The PDK used here is ASAP7 with modified .lib files: the timing, capacitance and power values were changed, while the .lef, .gds and wire RC files are unchanged. All results below are for the modified .lib, and differ from what the original PDK gives.

$ cat src/rtl/lab_ctrl_pkg.sv
// Shared types and defaults for the decade-counter load/enable front-end.
package lab_ctrl_pkg;

  typedef enum logic [1:0] {
    IDLE = 2'd0,
    PEND = 2'd1,
    FIRE = 2'd2,
    HOLD = 2'd3
  } load_st_e;

  localparam int DIV_DEF         = 4;
  localparam int DB_CYCLES_DEF   = 8;
  localparam int SYNC_STAGES_DEF = 2;

  // Value the downstream decade counter takes when Load and Enable coincide
  localparam logic [3:0] CNT_LOAD_VAL = 4'd10;

endpackage

$ cat src/rtl/sync_debounce.sv
// Multi-flop synchroniser followed by a saturating-agreement debouncer.
module sync_debounce #(
  parameter int SYNC_STAGES = 2,
  parameter int DB_CYCLES   = 8
) (
  input  logic i_clk,
  input  logic i_rst_n,
  input  logic i_raw,
  output logic o_level
);

  localparam int            CW       = $clog2(DB_CYCLES + 1);
  localparam logic [CW-1:0] CNT_LAST = CW'(DB_CYCLES - 1);

  logic [SYNC_STAGES-1:0] r_sync;
  logic [CW-1:0]          r_cnt;
  logic                   r_level;
  logic                   w_sync;

  assign w_sync  = r_sync[SYNC_STAGES-1];
  assign o_level = r_level;

  // The level flips on the DB_CYCLES-th consecutive disagreeing sample
  always_ff @(posedge i_clk or negedge i_rst_n) begin
    if (!i_rst_n) begin
      r_sync  <= '0;
      r_cnt   <= '0;
      r_level <= 1'b0;
    end else begin
      r_sync <= {r_sync[SYNC_STAGES-2:0], i_raw};
      if (w_sync == r_level) begin
        r_cnt <= '0;
      end else if (r_cnt == CNT_LAST) begin
        r_level <= w_sync;
        r_cnt   <= '0;
      end else begin
        r_cnt <= r_cnt + CW'(1);
      end
    end
  end

endmodule

$ cat src/rtl/load_enable_ctrl.sv
// Load/Enable front-end for the decade down-counter: debounced inputs,
// prescaled Enable ticks, one Load per press. `STEP_MODE_EN adds Step_btn.
module load_enable_ctrl
  import lab_ctrl_pkg::*;
#(
  parameter int DIV         = DIV_DEF,
  parameter int DB_CYCLES   = DB_CYCLES_DEF,
  parameter int SYNC_STAGES = SYNC_STAGES_DEF
) (
  input  logic clk,
  input  logic Clear_n,
  input  logic Load_btn,
  input  logic Run_sw,
`ifdef STEP_MODE_EN
  input  logic Step_btn,
`endif
  output logic Enable,
  output logic Load,
  output logic Load_pend
);

  localparam int            PW       = $clog2(DIV);
  localparam logic [PW-1:0] PRE_TERM = PW'(DIV - 1);

  logic          w_load_db;
  logic          w_run_db;
  logic          w_step;
  logic          w_tick;
  logic          w_fire_nxt;
  load_st_e      r_state;
  load_st_e      w_state_nxt;
  logic [PW-1:0] r_pre;
  logic          r_load_q;
  logic          r_en;
  logic          r_load;

  sync_debounce #(.SYNC_STAGES(SYNC_STAGES), .DB_CYCLES(DB_CYCLES)) u_load_db (
    .i_clk(clk), .i_rst_n(Clear_n), .i_raw(Load_btn), .o_level(w_load_db)
  );

  sync_debounce #(.SYNC_STAGES(SYNC_STAGES), .DB_CYCLES(DB_CYCLES)) u_run_db (
    .i_clk(clk), .i_rst_n(Clear_n), .i_raw(Run_sw), .o_level(w_run_db)
  );

`ifdef STEP_MODE_EN
  logic w_step_db;
  logic r_step_q;

  sync_debounce #(.SYNC_STAGES(SYNC_STAGES), .DB_CYCLES(DB_CYCLES)) u_step_db (
    .i_clk(clk), .i_rst_n(Clear_n), .i_raw(Step_btn), .o_level(w_step_db)
  );

  always_ff @(posedge clk or negedge Clear_n) begin
    if (!Clear_n) r_step_q <= 1'b0;
    else          r_step_q <= w_step_db;
  end

  // Steps only count while stopped; a step landing on FIRE merges into its Enable
  assign w_step = w_step_db & ~r_step_q & ~w_run_db;
`else
  assign w_step = 1'b0;
`endif

  assign w_tick     = w_run_db && (r_pre == PRE_TERM);
  assign w_fire_nxt = (r_state == PEND);

  always_comb begin
    w_state_nxt = r_state;
    case (r_state)
      IDLE:    if (w_load_db && !r_load_q) w_state_nxt = PEND;
      PEND:    w_state_nxt = FIRE;
      FIRE:    w_state_nxt = HOLD;
      HOLD:    if (!w_load_db) w_state_nxt = IDLE;
      default: w_state_nxt = IDLE;
    endcase
  end

  // FIRE restarts the prescaler so the next tick is a full DIV cycles away
  always_ff @(posedge clk or negedge Clear_n) begin
    if (!Clear_n) begin
      r_state  <= IDLE;
      r_pre    <= '0;
      r_load_q <= 1'b0;
      r_en     <= 1'b0;
      r_load   <= 1'b0;
    end else begin
      r_state  <= w_state_nxt;
      r_load_q <= w_load_db;
      r_load   <= w_fire_nxt;
      r_en     <= w_fire_nxt | w_tick | w_step;
      if (w_fire_nxt || !w_run_db || w_tick) r_pre <= '0;
      else                                   r_pre <= r_pre + PW'(1);
    end
  end

  assign Enable    = r_en;
  assign Load      = r_load;
  assign Load_pend = (r_state == PEND);

endmodule

$ cat config.mk
export PLATFORM = asap7
export DESIGN_NAME = load_enable_ctrl
export DESIGN_NICKNAME = d
export VERILOG_FILES = /design/src/rtl/lab_ctrl_pkg.sv /design/src/rtl/sync_debounce.sv /design/src/rtl/load_enable_ctrl.sv
export SDC_FILE = /design/constraint.sdc
export NUM_CORES = 1
export LEC_CHECK = 0
export ABC_AREA = 1
export BC_NLDM_LIB_FILES = /design/modified/asap7sc7p5t_AO_RVT_FF_nldm_211120.lib /design/modified/asap7sc7p5t_INVBUF_RVT_FF_nldm_220122.lib /design/modified/asap7sc7p5t_OA_RVT_FF_nldm_211120.lib /design/modified/asap7sc7p5t_SIMPLE_RVT_FF_nldm_211120.lib /design/modified/asap7sc7p5t_SEQ_RVT_FF_nldm_220123.lib
export BUFFER_PORTS_ARGS = -buffer_cell BUFx2_ASAP7_75t_R
export CORE_MARGIN = 0.5
export CORE_UTILIZATION = 39
export CORNER = BC
export CTS_BUF_LIST = BUFx4_ASAP7_75t_R BUFx8_ASAP7_75t_R
export DETAILED_ROUTE_END_ITERATION = 7
export GPL_TIMING_DRIVEN = 0
export PLACE_DENSITY = 0.7
export SYNTH_ARGS = -nofsm -noshare
export SYNTH_HDL_FRONTEND = slang
export SYNTH_SLANG_ARGS = --single-unit
$ cat constraint.sdc
# times in ps, capacitances in fF
create_clock -name clk -period 290 [get_ports clk]
set_input_delay 58 -clock clk [delete_from_list [all_inputs] [get_ports clk]]
set_output_delay 58 -clock clk [all_outputs]
set_load 1 [all_outputs]
$ cat asap7_excerpts/config.mk
# Excerpt of asap7/config.mk
# A value set with ?= is a default, which the design's own settings replace.
export DONT_USE_CELLS          = *x1p*_ASAP7* *xp*_ASAP7*
export DONT_USE_CELLS          += SDF* ICG*
export IO_PLACER_H             ?= M4
export IO_PLACER_V             ?= M5
export PLACE_DENSITY ?= 0.60
export MIN_ROUTING_LAYER       ?= M2
export MIN_CLK_ROUTING_LAYER   ?= M4
export MAX_ROUTING_LAYER       ?= M7
$ cat asap7_excerpts/tech.lef
# Excerpt of asap7/lef/asap7_tech_1x_201209.lef
LAYER M1
  TYPE ROUTING ;
  DIRECTION VERTICAL ;
  PITCH 0.036 ;
  WIDTH 0.018 ;
END M1
LAYER M2
  TYPE ROUTING ;
  DIRECTION HORIZONTAL ;
  WIDTH 0.018 ;
  PITCH 0.045 0.036 ;
END M2
LAYER M3
  TYPE ROUTING ;
  DIRECTION VERTICAL ;
  PITCH 0.036 ;
  WIDTH 0.018 ;
END M3
LAYER M4
  TYPE ROUTING ;
  DIRECTION HORIZONTAL ;
  PITCH 0.048 ;
  WIDTH 0.024 ;
END M4
LAYER M5
  TYPE ROUTING ;
  DIRECTION VERTICAL ;
  PITCH 0.048 ;
  WIDTH 0.024 ;
END M5
LAYER M6
  TYPE ROUTING ;
  DIRECTION HORIZONTAL ;
  PITCH 0.064 ;
  WIDTH 0.032 ;
END M6
LAYER M7
  TYPE ROUTING ;
  DIRECTION VERTICAL ;
  PITCH 0.064 ;
  WIDTH 0.032 ;
  TYPE ROUTING ;
  DIRECTION VERTICAL ;
END M7
# Excerpt of asap7/lef/asap7sc7p5t_28_R_1x_220121a.lef
SITE asap7sc7p5t
  CLASS CORE ;
  SIZE 0.054 BY 0.270 ;
END asap7sc7p5t
$ cat asap7_excerpts/setRC.tcl
# Excerpt of asap7/setRC.tcl
# kohm/um and fF/um, for estimates until the routed wires are extracted.
set_layer_rc -layer M2 -resistance 4.62311E-02 -capacitance 1.84542E-01
set_layer_rc -layer M3 -resistance 3.63251E-02 -capacitance 1.53955E-01
set_layer_rc -layer M4 -resistance 2.03083E-02 -capacitance 1.89434E-01
set_layer_rc -layer M5 -resistance 1.93005E-02 -capacitance 1.71593E-01
set_layer_rc -layer M6 -resistance 1.18619E-02 -capacitance 1.76146E-01
set_layer_rc -layer M7 -resistance 1.25311E-02 -capacitance 1.47030E-01
set_wire_rc -signal -resistance 3.23151E-02 -capacitance 1.73323E-01
set_wire_rc -clock -resistance 5.13971E-02 -capacitance 1.44549E-01
$ cat asap7_excerpts/modified/cells.lib
/* Modified .lib (not the original ASAP7 values) */
/* Excerpt of the modified library that the flow read. Cells: for some kinds of gate, the type with
   the most total area after synthesis. It also covers part of the worst setup path after layout.
   Delay tables are given for some arcs of that path, cut to the rows and columns near its slews and
   loads. Further tables are examples, with their first few index points only. All files have the
   units and conditions of the first. Everything else is left out. */
/* /design/modified/asap7sc7p5t_AO_RVT_FF_nldm_211120.lib (modified) */
library (asap7sc7p5t_AO_RVT_FF_nldm_211120) {
  delay_model : table_lookup;
  capacitive_load_unit (1,ff);
  leakage_power_unit : "1pW";
  time_unit : "1ps";
  voltage_unit : "1V";
  input_threshold_pct_fall : 50;
  input_threshold_pct_rise : 50;
  nom_voltage : 0.77;
  output_threshold_pct_fall : 50;
  output_threshold_pct_rise : 50;
  slew_lower_threshold_pct_fall : 10;
  slew_lower_threshold_pct_rise : 10;
  slew_upper_threshold_pct_fall : 90;
  slew_upper_threshold_pct_rise : 90;
  lu_table_template (delay_template_7x7_x1) {
    variable_1 : input_net_transition;
    variable_2 : total_output_net_capacitance;
  }
  cell (AO21x1_ASAP7_75t_R) {
    area : 0.08748;
    leakage_power () {
      value : 45.9285;
    }
    pin (Y) {
      direction : output;
      function : "(A1 * A2) + (B)";
      timing () {
        related_pin : "A1";
        timing_sense : positive_unate;
        timing_type : combinational;
        cell_rise (delay_template_7x7_x1) {
          index_1 ("5, 10");
          index_2 ("0.72, 1.44, 2.88");
          values ( \
            "12.6747, 15.0129, 19.201", \
            "13.5772, 15.9192, 20.1017" \
          );
        }
      }
    }
    pin (A1) {
      direction : input;
      capacitance : 0.725409;
    }
    pin (A2) {
      direction : input;
      capacitance : 0.741982;
    }
    pin (B) {
      direction : input;
      capacitance : 0.742322;
    }
  }
}
/* /design/modified/asap7sc7p5t_INVBUF_RVT_FF_nldm_220122.lib (modified) */
library (asap7sc7p5t_INVBUF_RVT_FF_nldm_211120) {
  lu_table_template (delay_template_7x7_x1) {
    variable_1 : input_net_transition;
    variable_2 : total_output_net_capacitance;
  }
  power_lut_template (power_template_7x7_x1) {
    variable_1 : input_transition_time;
    variable_2 : total_output_net_capacitance;
  }
  cell (BUFx2_ASAP7_75t_R) {
    area : 0.0729;
    pin (Y) {
      direction : output;
      function : "A";
      timing () {
        related_pin : "A";
        timing_sense : positive_unate;
        timing_type : combinational;
        cell_fall (delay_template_7x7_x1) {
          index_1 ("5, 10, 20");
          index_2 ("1.44, 2.88");
          values ( \
            "16.476, 19.1948", \
            "18.4906, 21.2115", \
            "22.3351, 25.0667" \
          );
        }
      }
    }
    pin (A) {
      direction : input;
      capacitance : 0.813629;
    }
  }
  cell (INVx1_ASAP7_75t_R) {
    area : 0.04374;
    leakage_power () {
      value : 26.4191;
    }
    pin (Y) {
      direction : output;
      function : "!A";
      internal_power () {
        related_pin : "A";
        rise_power (power_template_7x7_x1) {
          index_1 ("5, 10");
          index_2 ("0.72, 1.44, 2.88");
          values ( \
            "0.148308, 0.152744, 0.156383", \
            "0.142795, 0.145465, 0.148167" \
          );
        }
      }
    }
    pin (A) {
      direction : input;
      capacitance : 0.970877;
    }
  }
  cell (INVx2_ASAP7_75t_R) {
    area : 0.05832;
    pin (Y) {
      direction : output;
      function : "!A";
      timing () {
        related_pin : "A";
        timing_sense : negative_unate;
        timing_type : combinational;
        cell_fall (delay_template_7x7_x1) {
          index_1 ("20, 40, 80");
          index_2 ("1.44, 2.88");
          values ( \
            "8.36313, 11.7163", \
            "10.4955, 15.0271", \
            "12.9677, 18.9795" \
          );
        }
      }
    }
    pin (A) {
      direction : input;
      capacitance : 1.87504;
    }
  }
  cell (INVx3_ASAP7_75t_R) {
    area : 0.0729;
    pin (Y) {
      direction : output;
      function : "!A";
      timing () {
        related_pin : "A";
        timing_sense : negative_unate;
        timing_type : combinational;
        cell_fall (delay_template_7x7_x1) {
          index_1 ("40, 80, 160");
          index_2 ("2.88, 5.76, 11.52");
          values ( \
            "12.3482, 17.6867, 25.8419", \
            "15.4416, 22.59, 33.4953", \
            "18.844, 28.2982, 43.008" \
          );
        }
      }
    }
    pin (A) {
      direction : input;
      capacitance : 2.78242;
    }
  }
}
/* /design/modified/asap7sc7p5t_SIMPLE_RVT_FF_nldm_211120.lib (modified) */
library (asap7sc7p5t_SIMPLE_RVT_FF_nldm_250407) {
  lu_table_template (delay_template_7x7) {
    variable_1 : input_net_transition;
    variable_2 : total_output_net_capacitance;
  }
  power_lut_template (power_template_7x7) {
    variable_1 : input_transition_time;
    variable_2 : total_output_net_capacitance;
  }
  cell (AND3x1_ASAP7_75t_R) {
    area : 0.08748;
    cell_leakage_power : 46.4273;
    leakage_power () {
      value : 46.4273;
    }
    pin (Y) {
      direction : output;
      function : "(A * B * C)";
      timing () {
        related_pin : "A";
        timing_sense : positive_unate;
        timing_type : combinational;
        cell_rise (delay_template_7x7) {
          index_1 ("5, 10, 20");
          index_2 ("0.72, 1.44");
          values ( \
            "20.6844, 24.0461", \
            "22.3334, 25.6764", \
            "25.6021, 28.9627" \
          );
        }
      }
      internal_power () {
        related_pin : "C";
        rise_power (power_template_7x7) {
          index_1 ("5, 10");
          index_2 ("0.72, 1.44");
          values ( \
            "0.329534, 0.338483", \
            "0.319817, 0.328669" \
          );
        }
      }
    }
    pin (A) {
      direction : input;
      capacitance : 0.901584;
    }
    pin (B) {
      direction : input;
      capacitance : 0.845177;
    }
    pin (C) {
      direction : input;
      capacitance : 0.890675;
    }
  }
  cell (NAND2x1_ASAP7_75t_R) {
    area : 0.08748;
    cell_leakage_power : 48.195;
    leakage_power () {
      value : 48.195;
    }
    pin (Y) {
      direction : output;
      function : "(!A) + (!B)";
    }
    pin (A) {
      direction : input;
      capacitance : 1.13293;
    }
    pin (B) {
      direction : input;
      capacitance : 1.13458;
    }
  }
  cell (NAND2x2_ASAP7_75t_R) {
    area : 0.1458;
    pin (Y) {
      direction : output;
      function : "(!A) + (!B)";
      timing () {
        related_pin : "B";
        timing_sense : negative_unate;
        timing_type : combinational;
        cell_rise (delay_template_7x7) {
          index_1 ("20, 40");
          index_2 ("2.88, 5.76, 11.52");
          values ( \
            "24.3738, 32.7458, 47.4324", \
            "32.1536, 43.1428, 60.3565" \
          );
        }
      }
    }
    pin (A) {
      direction : input;
      capacitance : 2.20404;
    }
    pin (B) {
      direction : input;
      capacitance : 2.33285;
    }
  }
  cell (NOR2x1_ASAP7_75t_R) {
    area : 0.08748;
    cell_leakage_power : 34.8634;
    leakage_power () {
      value : 34.8634;
    }
    pin (Y) {
      direction : output;
      function : "(!A * !B)";
      timing () {
        related_pin : "A";
        timing_sense : negative_unate;
        timing_type : combinational;
        cell_rise (delay_template_7x7) {
          index_1 ("5, 10, 20");
          index_2 ("0.72, 1.44");
          values ( \
            "12.7678, 16.3226", \
            "15.0612, 18.7295", \
            "18.0158, 22.3894" \
          );
        }
      }
    }
    pin (A) {
      direction : input;
      capacitance : 1.37269;
    }
    pin (B) {
      direction : input;
      capacitance : 1.39128;
    }
  }
  cell (TIEHIx1_ASAP7_75t_R) {
    area : 0.04374;
    cell_leakage_power : 0.44972;
    leakage_power () {
      value : 0.44972;
    }
    pin (H) {
      direction : output;
      function : "1";
    }
  }
  cell (XOR2x1_ASAP7_75t_R) {
    area : 0.17496;
    cell_leakage_power : 117.725;
    leakage_power () {
      value : 117.725;
    }
    pin (Y) {
      direction : output;
      function : "(A * !B) + (!A * B)";
      timing () {
        related_pin : "A";
        timing_sense : non_unate;
        timing_type : combinational;
        cell_rise (delay_template_7x7) {
          index_1 ("5, 10");
          index_2 ("0.72, 1.44");
          values ( \
            "15.1979, 18.8866", \
            "17.3148, 21.0203" \
          );
        }
      }
    }
    pin (A) {
      direction : input;
      capacitance : 1.92151;
    }
    pin (B) {
      direction : input;
      capacitance : 1.91752;
    }
  }
}
/* /design/modified/asap7sc7p5t_SEQ_RVT_FF_nldm_220123.lib (modified) */
library (asap7sc7p5t_SEQ_RVT_FF_nldm_220123) {
  lu_table_template (delay_template_7x7) {
    variable_1 : input_net_transition;
    variable_2 : total_output_net_capacitance;
  }
  power_lut_template (passive_power_template_7x1) {
    variable_1 : input_transition_time;
  }
  cell (DFFASRHQNx1_ASAP7_75t_R) {
    area : 0.37908;
    leakage_power () {
      value : 158.257;
    }
    pin (QN) {
      direction : output;
      function : "IQN";
      timing () {
        related_pin : "CLK";
        timing_sense : non_unate;
        timing_type : rising_edge;
        cell_rise (delay_template_7x7) {
          index_1 ("10, 20, 40");
          index_2 ("2.88, 5.76");
          values ( \
            "81.3168, 97.766", \
            "85.9199, 102.374", \
            "92.598, 109.051" \
          );
        }
      }
    }
    pin (CLK) {
      direction : input;
      capacitance : 0.588688;
      internal_power () {
        when : "(!D * !RESETN * !SETN * !QN)";
        rise_power (passive_power_template_7x1) {
          index_1 ("5, 10");
          values ( \
            "0.3345, 0.32966" \
          );
        }
      }
    }
    pin (D) {
      direction : input;
      capacitance : 0.729412;
    }
    pin (RESETN) {
      direction : input;
      capacitance : 0.939404;
    }
    pin (SETN) {
      direction : input;
      capacitance : 1.36242;
    }
    ff (IQN,IQNN) {
      clear : "!SETN";
      clocked_on : "CLK";
      next_state : "!D";
      preset : "!RESETN";
    }
  }
}
(results with the modified .lib)
# == Yosys cells after proc, flatten, opt, wreduce, memory -nomap -nowiden ==
# Cells that the tools add are included.
# totals
register_bits,21
input_bits,4
out_inout_bits,3
# op_classes
n_addsub,3
n_eq_ne,10
n_mux,8
bitwise,3
reduce_logical,10
# op_table
op,n
2-to-1 mux 4 bit,4
adder 4 x 1 -> 4 bit (second input constant),2
== test 4 x 3 -> 1 bit (second input constant),2
case mux 2 bit (4 select lines),1
== test 2 bit (second input constant),3
2-to-1 mux 2 bit,3
AND reduction 2 bit,3
inequality test 2 bit (second input constant),2
adder 2 x 1 -> 2 bit (second input constant),1
== test 1 bit,2
== test 2 x 1 -> 1 bit (second input constant),1
logical AND 1 bit,2
logical NOT 1 bit,2
logical NOT 2 bit,1
logical OR 1 bit,2
NOT 1 bit,2
bitwise OR 1 bit,1

# == Logic depth before layout (Yosys ltp) ==
# depth
depth_word,4
depth_mapped,4
ltp_nobuf,4

# == Hierarchy ==
# A second synthesis with hierarchy kept.
# hier_totals
cells_unflattened,85
hier_area_um2,12.991
# by_module_without_submodules
mod,n_inst,cells_each,area_each_um2
sync_debounce,2,28,4.243
load_enable_ctrl,1,29,4.505

# == Least setup slack after synthesis ==
# Ideal clock, no wire load.
# synth_timing
path_type,reg2reg
startpoint,register u_load_db.r_level (netlist: u_load_db.o_level)
endpoint,register u_load_db.r_cnt[1]
t_arrival_ps,183.7
slack_ps,80.4
stages_incl_launch_ff,3
path_buffers,0
cell_sequence,DFFASRHQNx1 XOR2x1 AND3x1
# synth_via
elab_chain_cells,2
# synth_rtl
element,line,rtl
start: declaration,sync_debounce.sv:17,logic r_level;
start signal: assignment,sync_debounce.sv:34,r_level <= w_sync;
== test 1 bit,sync_debounce.sv:31,if (w_sync == r_level) begin
2-to-1 mux 4 bit,sync_debounce.sv:31,
end signal: assignment,sync_debounce.sv:37,r_cnt <= r_cnt + CW'(1);
end: declaration,sync_debounce.sv:16,logic [CW-1:0] r_cnt;
# No other way between the ends.
# A chain may end at the register's enable or synchronous reset.

# == Final worst setup path ==
# layout_timing
startpoint,register r_state[0]
endpoint,output Load_pend
# layout_via
elab_chain_cells,1
# layout_rtl
element,line,rtl
start: declaration,load_enable_ctrl.sv:30,load_st_e r_state;
start signal: assignment,load_enable_ctrl.sv:87,r_state <= w_state_nxt;
== test 2 x 1 -> 1 bit,load_enable_ctrl.sv:98,assign Load_pend = (r_state == PEND);
end: declaration,load_enable_ctrl.sv:19,output logic Load_pend
# No other way between the ends.

# == The excerpt's cells in the synthesized netlist ==
# synth_cell_usage
lib_cell,n,area_um2
DFFASRHQNx1,21,7.961
AND3x1,10,0.875
INVx1,19,0.831
AO21x1,7,0.612
NAND2x1,5,0.437
XOR2x1,2,0.350
NOR2x1,1,0.087
INVx3,1,0.073
TIEHIx1,1,0.044
types not in the excerpt (4),9,0.977
total,76,12.247

# == Worst setup path after layout, arc by arc ==
# Loads are pin plus wire capacitance. Wire resistance can move a delay away from a plain table lookup.
# layout_launch
path_type,reg2out
launch_clock_arrival_ps,50.1
# layout_arcs
lib_cell,arc,edge_in_out,input_wire_delay_ps,input_slew_ps,fanout,output_load_fF,arc_delay_ps,out_arrival_ps
DFFASRHQNx1,CLK->QN,rise->rise,0.0,23.3,2,3.85,92.3,142.4
INVx3,A->Y,rise->fall,0.5,57.6,3,4.59,17.2,160.1
NAND2x2,B->Y,fall->rise,0.3,23.9,2,3.13,26.6,187.0
INVx2,A->Y,rise->fall,0.3,44.6,3,2.60,14.5,201.8
BUFx2,A->Y,fall->fall,0.1,18.7,1,1.07,21.1,223.0
# layout_capture
t_arrival_ps,223.1
required_time_ps,232.0
slack_ps,8.9

(results with the modified .lib)
==> report_table.html <==
<table>
<tr><th>Metric</th><th>Value</th></tr>
<tr><th colspan="2">Detailed routing</th></tr>
<tr><td>Pre-antenna DRT Iters</td><td>2</td></tr>
<tr><td>Drt first-iter violations</td><td>36</td></tr>
<tr><td>Post-route ant nets</td><td>0</td></tr>
<tr><td>Wire length per cell</td><td>1.03 um</td></tr>
<tr><td>Residual DRC count</td><td>0</td></tr>
<tr><td>Via count normalized by instance count</td><td>4.63</td></tr>
<tr><td>Wire length reported by the detailed router</td><td>154 um</td></tr>
<tr><td>Routed via count</td><td>between 600 and 700</td></tr>
<tr><th colspan="2">Synthesis</th></tr>
<tr><td>Number of distinct library cells after synthesis</td><td>13</td></tr>
<tr><td>Dominant cell type by area after synthesis</td><td>DFFASRHQNx1_ASAP7_75t_R</td></tr>
<tr><td>Cells after synthesis</td><td>76</td></tr>
<tr><td>Sequential element share of the synthesized area</td><td>0.650</td></tr>
<tr><td>Yosys Warn Count</td><td>1</td></tr>
<tr><td>Flip-flop and latch count after synthesis</td><td>21</td></tr>
<tr><td>Avg Synthesized Cell Area</td><td>around 0.16 sq um</td></tr>
<tr><td>Cell types with the largest area share after synthesis</td><td>DFFASRHQNx1_ASAP7_75t_R 65%, AND3x1_ASAP7_75t_R 7.1%, INVx1_ASAP7_75t_R 6.8%</td></tr>
<tr><td>Area share of the leading cell type in the synthesized netlist</td><td>0.650</td></tr>
<tr><td>Cell Area, Synth</td><td>12.2 sq um</td></tr>
<tr><th colspan="2">Die</th></tr>
<tr><td>Number of I/O pins</td><td>7</td></tr>
<tr><td>Initial Util</td><td>0.408</td></tr>
<tr><td>Die area</td><td>43.6 sq um</td></tr>
<tr><td>Rows</td><td>20</td></tr>
<tr><td>Die Span Y</td><td>between 6 and 7 um</td></tr>
<tr><td>Horizontal die dimension</td><td>~6.6 um</td></tr>
<tr><td>Area inside the core boundary</td><td>30.0 sq um</td></tr>
<tr><th colspan="2">Pwr</th></tr>
<tr><td>Leak</td><td>4.60 nW</td></tr>
<tr><td>Combinational share of power</td><td>0.365</td></tr>
<tr><td>Internal Power</td><td>roughly 210 uW</td></tr>
<tr><td>Power per standard cell area</td><td>approximately 23000 nW/um^2</td></tr>
<tr><td>Switching Share</td><td>0.407</td></tr>
<tr><td>NetSw</td><td>147 uW</td></tr>
<tr><td>Clock share of power</td><td>0.165</td></tr>
<tr><td>Sequential group share of total power</td><td>0.470</td></tr>
<tr><td>Worst VDD drop</td><td>between 0.009 and 0.01 V</td></tr>
<tr><th colspan="2">Outcome</th></tr>
<tr><td>Run status</td><td>finished, violations left</td></tr>
<tr><td>Failing checks</td><td>hold timing</td></tr>
<tr><th colspan="2">Placed design</th></tr>
<tr><td>Port Buffers</td><td>6</td></tr>
<tr><td>Routability Congestion</td><td>0.469</td></tr>
<tr><td>Half-perimeter wire length after placement</td><td>109 um</td></tr>
<tr><th colspan="2">Finish</th></tr>
<tr><td>End-of-flow core utilization</td><td>0.516</td></tr>
<tr><td>Total number of nets in the final design</td><td>115</td></tr>
<tr><td>Fraction of layout instances using a drive strength above 1</td><td>0.191</td></tr>
<tr><td>Area added between synthesis and finish</td><td>26.4%</td></tr>
<tr><td>Number of fill cells</td><td>between 150 and 200</td></tr>
<tr><td>Ant diodes</td><td>0</td></tr>
<tr><th colspan="2">Timing</th></tr>
<tr><td>Worst-Margin Slew</td><td>roughly 90 ps</td></tr>
<tr><td>Relative slew slack</td><td>0.717</td></tr>
<tr><td>Final-layout setup total negative slack</td><td>0 ps</td></tr>
<tr><td>Fmax achieved</td><td>between 3000 and 4000 MHz</td></tr>
<tr><td>Worst hold-check slack</td><td>-0.198 ps</td></tr>
<tr><td>Final clock period utilization by the worst path</td><td>0.969</td></tr>
<tr><td>Final hold viol count</td><td>1</td></tr>
<tr><td>Unrepaired setup endpoints after global routing</td><td>no</td></tr>
<tr><td>Setup Viol. Count Final</td><td>0</td></tr>
<tr><td>Count of final max-slew check failures</td><td>0</td></tr>
<tr><td>Clock period minus worst slack</td><td>281 ps</td></tr>
<tr><td>Worst clock skew on the final layout</td><td>approximately 2.3 ps</td></tr>
<tr><th colspan="2">Critical path</th></tr>
<tr><td>Arrival time of the worst setup path</td><td>between 200 and 250 ps</td></tr>
<tr><td>Origin of the critical flop-to-flop path</td><td>u_load_db.o_level</td></tr>
<tr><td>Maximum fanout along the worst path</td><td>3</td></tr>
<tr><td>R2R Setup Slk</td><td>approximately 67 ps</td></tr>
<tr><td>Worst endpoint required time</td><td>232 ps</td></tr>
<tr><td>Start-to-end type of the worst setup path</td><td>register to output pin</td></tr>
<tr><td>CP Capture Type</td><td>output pin</td></tr>
<tr><td>Launch point of the worst path</td><td>r_state[0]</td></tr>
<tr><td>CP Launch Type</td><td>register</td></tr>
<tr><th colspan="2">GRT</th></tr>
<tr><td>Pin count of the biggest net entering global routing</td><td>22</td></tr>
<tr><td>GRT Resource Usage Total</td><td>0.0524</td></tr>
<tr><td>Vias in the first global route</td><td>698</td></tr>
<tr><td>Total congestion overflow</td><td>0</td></tr>
<tr><td>Global-route wire length before repair</td><td>approximately 280 um</td></tr>
<tr><th colspan="2">Clock tree</th></tr>
<tr><td>CTS tree</td><td>built</td></tr>
<tr><td>Sinks on the clock net</td><td>21</td></tr>
<tr><td>CTS Buf Count</td><td>3</td></tr>
<tr><td>Later-pin clock latency in the skew report</td><td>50 ps</td></tr>
<tr><td>H-tree depth</td><td>1</td></tr>
<tr><td>Clock slew seen by the registers of the worst setup and hold paths</td><td>approximately 23 ps</td></tr>
<tr><td>Maximum buffer depth of the clock tree</td><td>2</td></tr>
<tr><td>Master cell of the clock root buffer</td><td>BUFx4_ASAP7_75t_R</td></tr>
<tr><th colspan="2">Job</th></tr>
<tr><td>Max cap viols</td><td>0</td></tr>
<tr><th colspan="2">Hold path</th></tr>
<tr><td>Hold WC Path Type</td><td>input port to async pin</td></tr>
</table>
## final timing paths
path | to | cells past startpoint
worst min-delay path | r_state[1] | 1
max in group asynchronous | u_run_db.r_sync[1] | 1
worst max register to register | u_load_db.r_cnt[1] | 2
min in group clk | u_load_db.r_sync[0] | 2
worst min register to register | u_load_db.r_sync[1] | 1
worst max-delay path | Load_pend | 4
## Yosys cell counts, drive strengths merged
master / instances
AND3: 10
NOR2: 1
DFFASRHQN: 21
AOI21: 3
AND4: 2
INV: 20
NAND2: 5
XOR2: 3
TIEHI: 1
AND2: 3
AO21: 7
## layout by cell type, fill, tap and decap left out
cell                      n
NAND2x1_ASAP7_75t_R       4
INVx1_ASAP7_75t_R        18
XOR2x1_ASAP7_75t_R        2
NAND2x2_ASAP7_75t_R       1
BUFx2_ASAP7_75t_R         8
AOI21x1_ASAP7_75t_R       3
AND4x1_ASAP7_75t_R        2
BUFx3_ASAP7_75t_R         2
XOR2x2_ASAP7_75t_R        1
AND3x1_ASAP7_75t_R       10
DFFASRHQNx1_ASAP7_75t_R  21
AND2x2_ASAP7_75t_R        3
NOR2x1_ASAP7_75t_R        1
TIEHIx1_ASAP7_75t_R      21
INVx3_ASAP7_75t_R         1
BUFx4_ASAP7_75t_R         3
INVx2_ASAP7_75t_R         2
AO21x1_ASAP7_75t_R        7
## metal layers
layer	GRT usage	wire length [um]
M7	0	0
M6	0	0
M5	0.0182	2
M4	0.0167	10
M3	0.114	84
M2	0.107	56
## power by group through the flow
stage | Combinational, mW | Clock, mW | Sequential [mW]
detailed placement | 0.120 | 0 | 0.173
CTS | 0.131 | 0.0605 | 0.170
global route | 0.138 | 0.0637 | 0.172
finish | 0.132 | 0.0593 | 0.169
floorplan | 0.103 | 0 | 0.170
global placement | 0.117 | 0 | 0.172
## stage by stage
stage          cell area (sq um)  worst slack [ps]  power [mW]  cells  hold WS (ps)
2_1_floorplan               13.1              80.4       0.273     96          29.3
3_3_place_gp                14.7              49.2       0.289    142          54.5
3_5_place_dp                14.7              45.6       0.293    142          55.3
4_1_cts                     15.5              1.44       0.361    150          1.30
5_1_grt                     15.5              2.28       0.373    150         0.178
6_report                    15.5              8.92       0.360    150        -0.198
## cell type report
cell class | count | area [sq um] | share of cell area
Sequential cell | 21 | 7.96 | 0.514
Multi-Input combinational cell | 34 | 3.40 | 0.219
Tap cell | 40 | 1.17 | 0.0753
Inverter | 20 | 0.919 | 0.0593
Tie cell | 21 | 0.919 | 0.0593
Timing Repair Buffer | 10 | 0.758 | 0.0490
Clock buffer | 3 | 0.306 | 0.0198
Clock inverter | 1 | 0.0583 | 0.00377
## registers in the layout (all words and copies together) (netlist names)
| register | cells |
|---|---|
| r_load_q | 1 |
| u_run_db.r_sync | 2 |
| u_run_db.o_level | 1 |
| r_pre | 2 |
| u_load_db.r_sync | 2 |
| Load | 1 |
| u_load_db.o_level | 1 |
| r_state | 2 |
| u_run_db.r_cnt | 4 |
| u_load_db.r_cnt | 4 |
| Enable | 1 |
## cell families (layout without fill, tap and decap cells)
logic type | count (synthesis) | count (layout) | share of synthesized area
AND/OR/NAND/NOR | 21 | 21 | 0.152
other | 1 | 21 | 0.00357
flip-flops | 21 | 21 | 0.650
AO/OA/AOI/OAI | 10 | 10 | 0.0786
buffers and inverters | 20 | 34 | 0.0738
XOR/XNOR | 3 | 3 | 0.0417
## what timing repair did
action | 4_1_cts | 5_1_grt
setup endpoints to repair | 1 | 1
gates resized for setup | 1 | 1
hold endpoints to repair | 2 | 0
hold buffers | 2 | 0
setup buffers | 2 | 0
pin swaps | 1 | 1
## worst max-delay path, cell delays in order, from the launching register on
cell	delay (ps)
DFFASRHQNx1_ASAP7_75t_R	92
INVx3_ASAP7_75t_R	17
NAND2x2_ASAP7_75t_R	27
INVx2_ASAP7_75t_R	15
BUFx2_ASAP7_75t_R	21
Power figures use the tool's default switching activity.
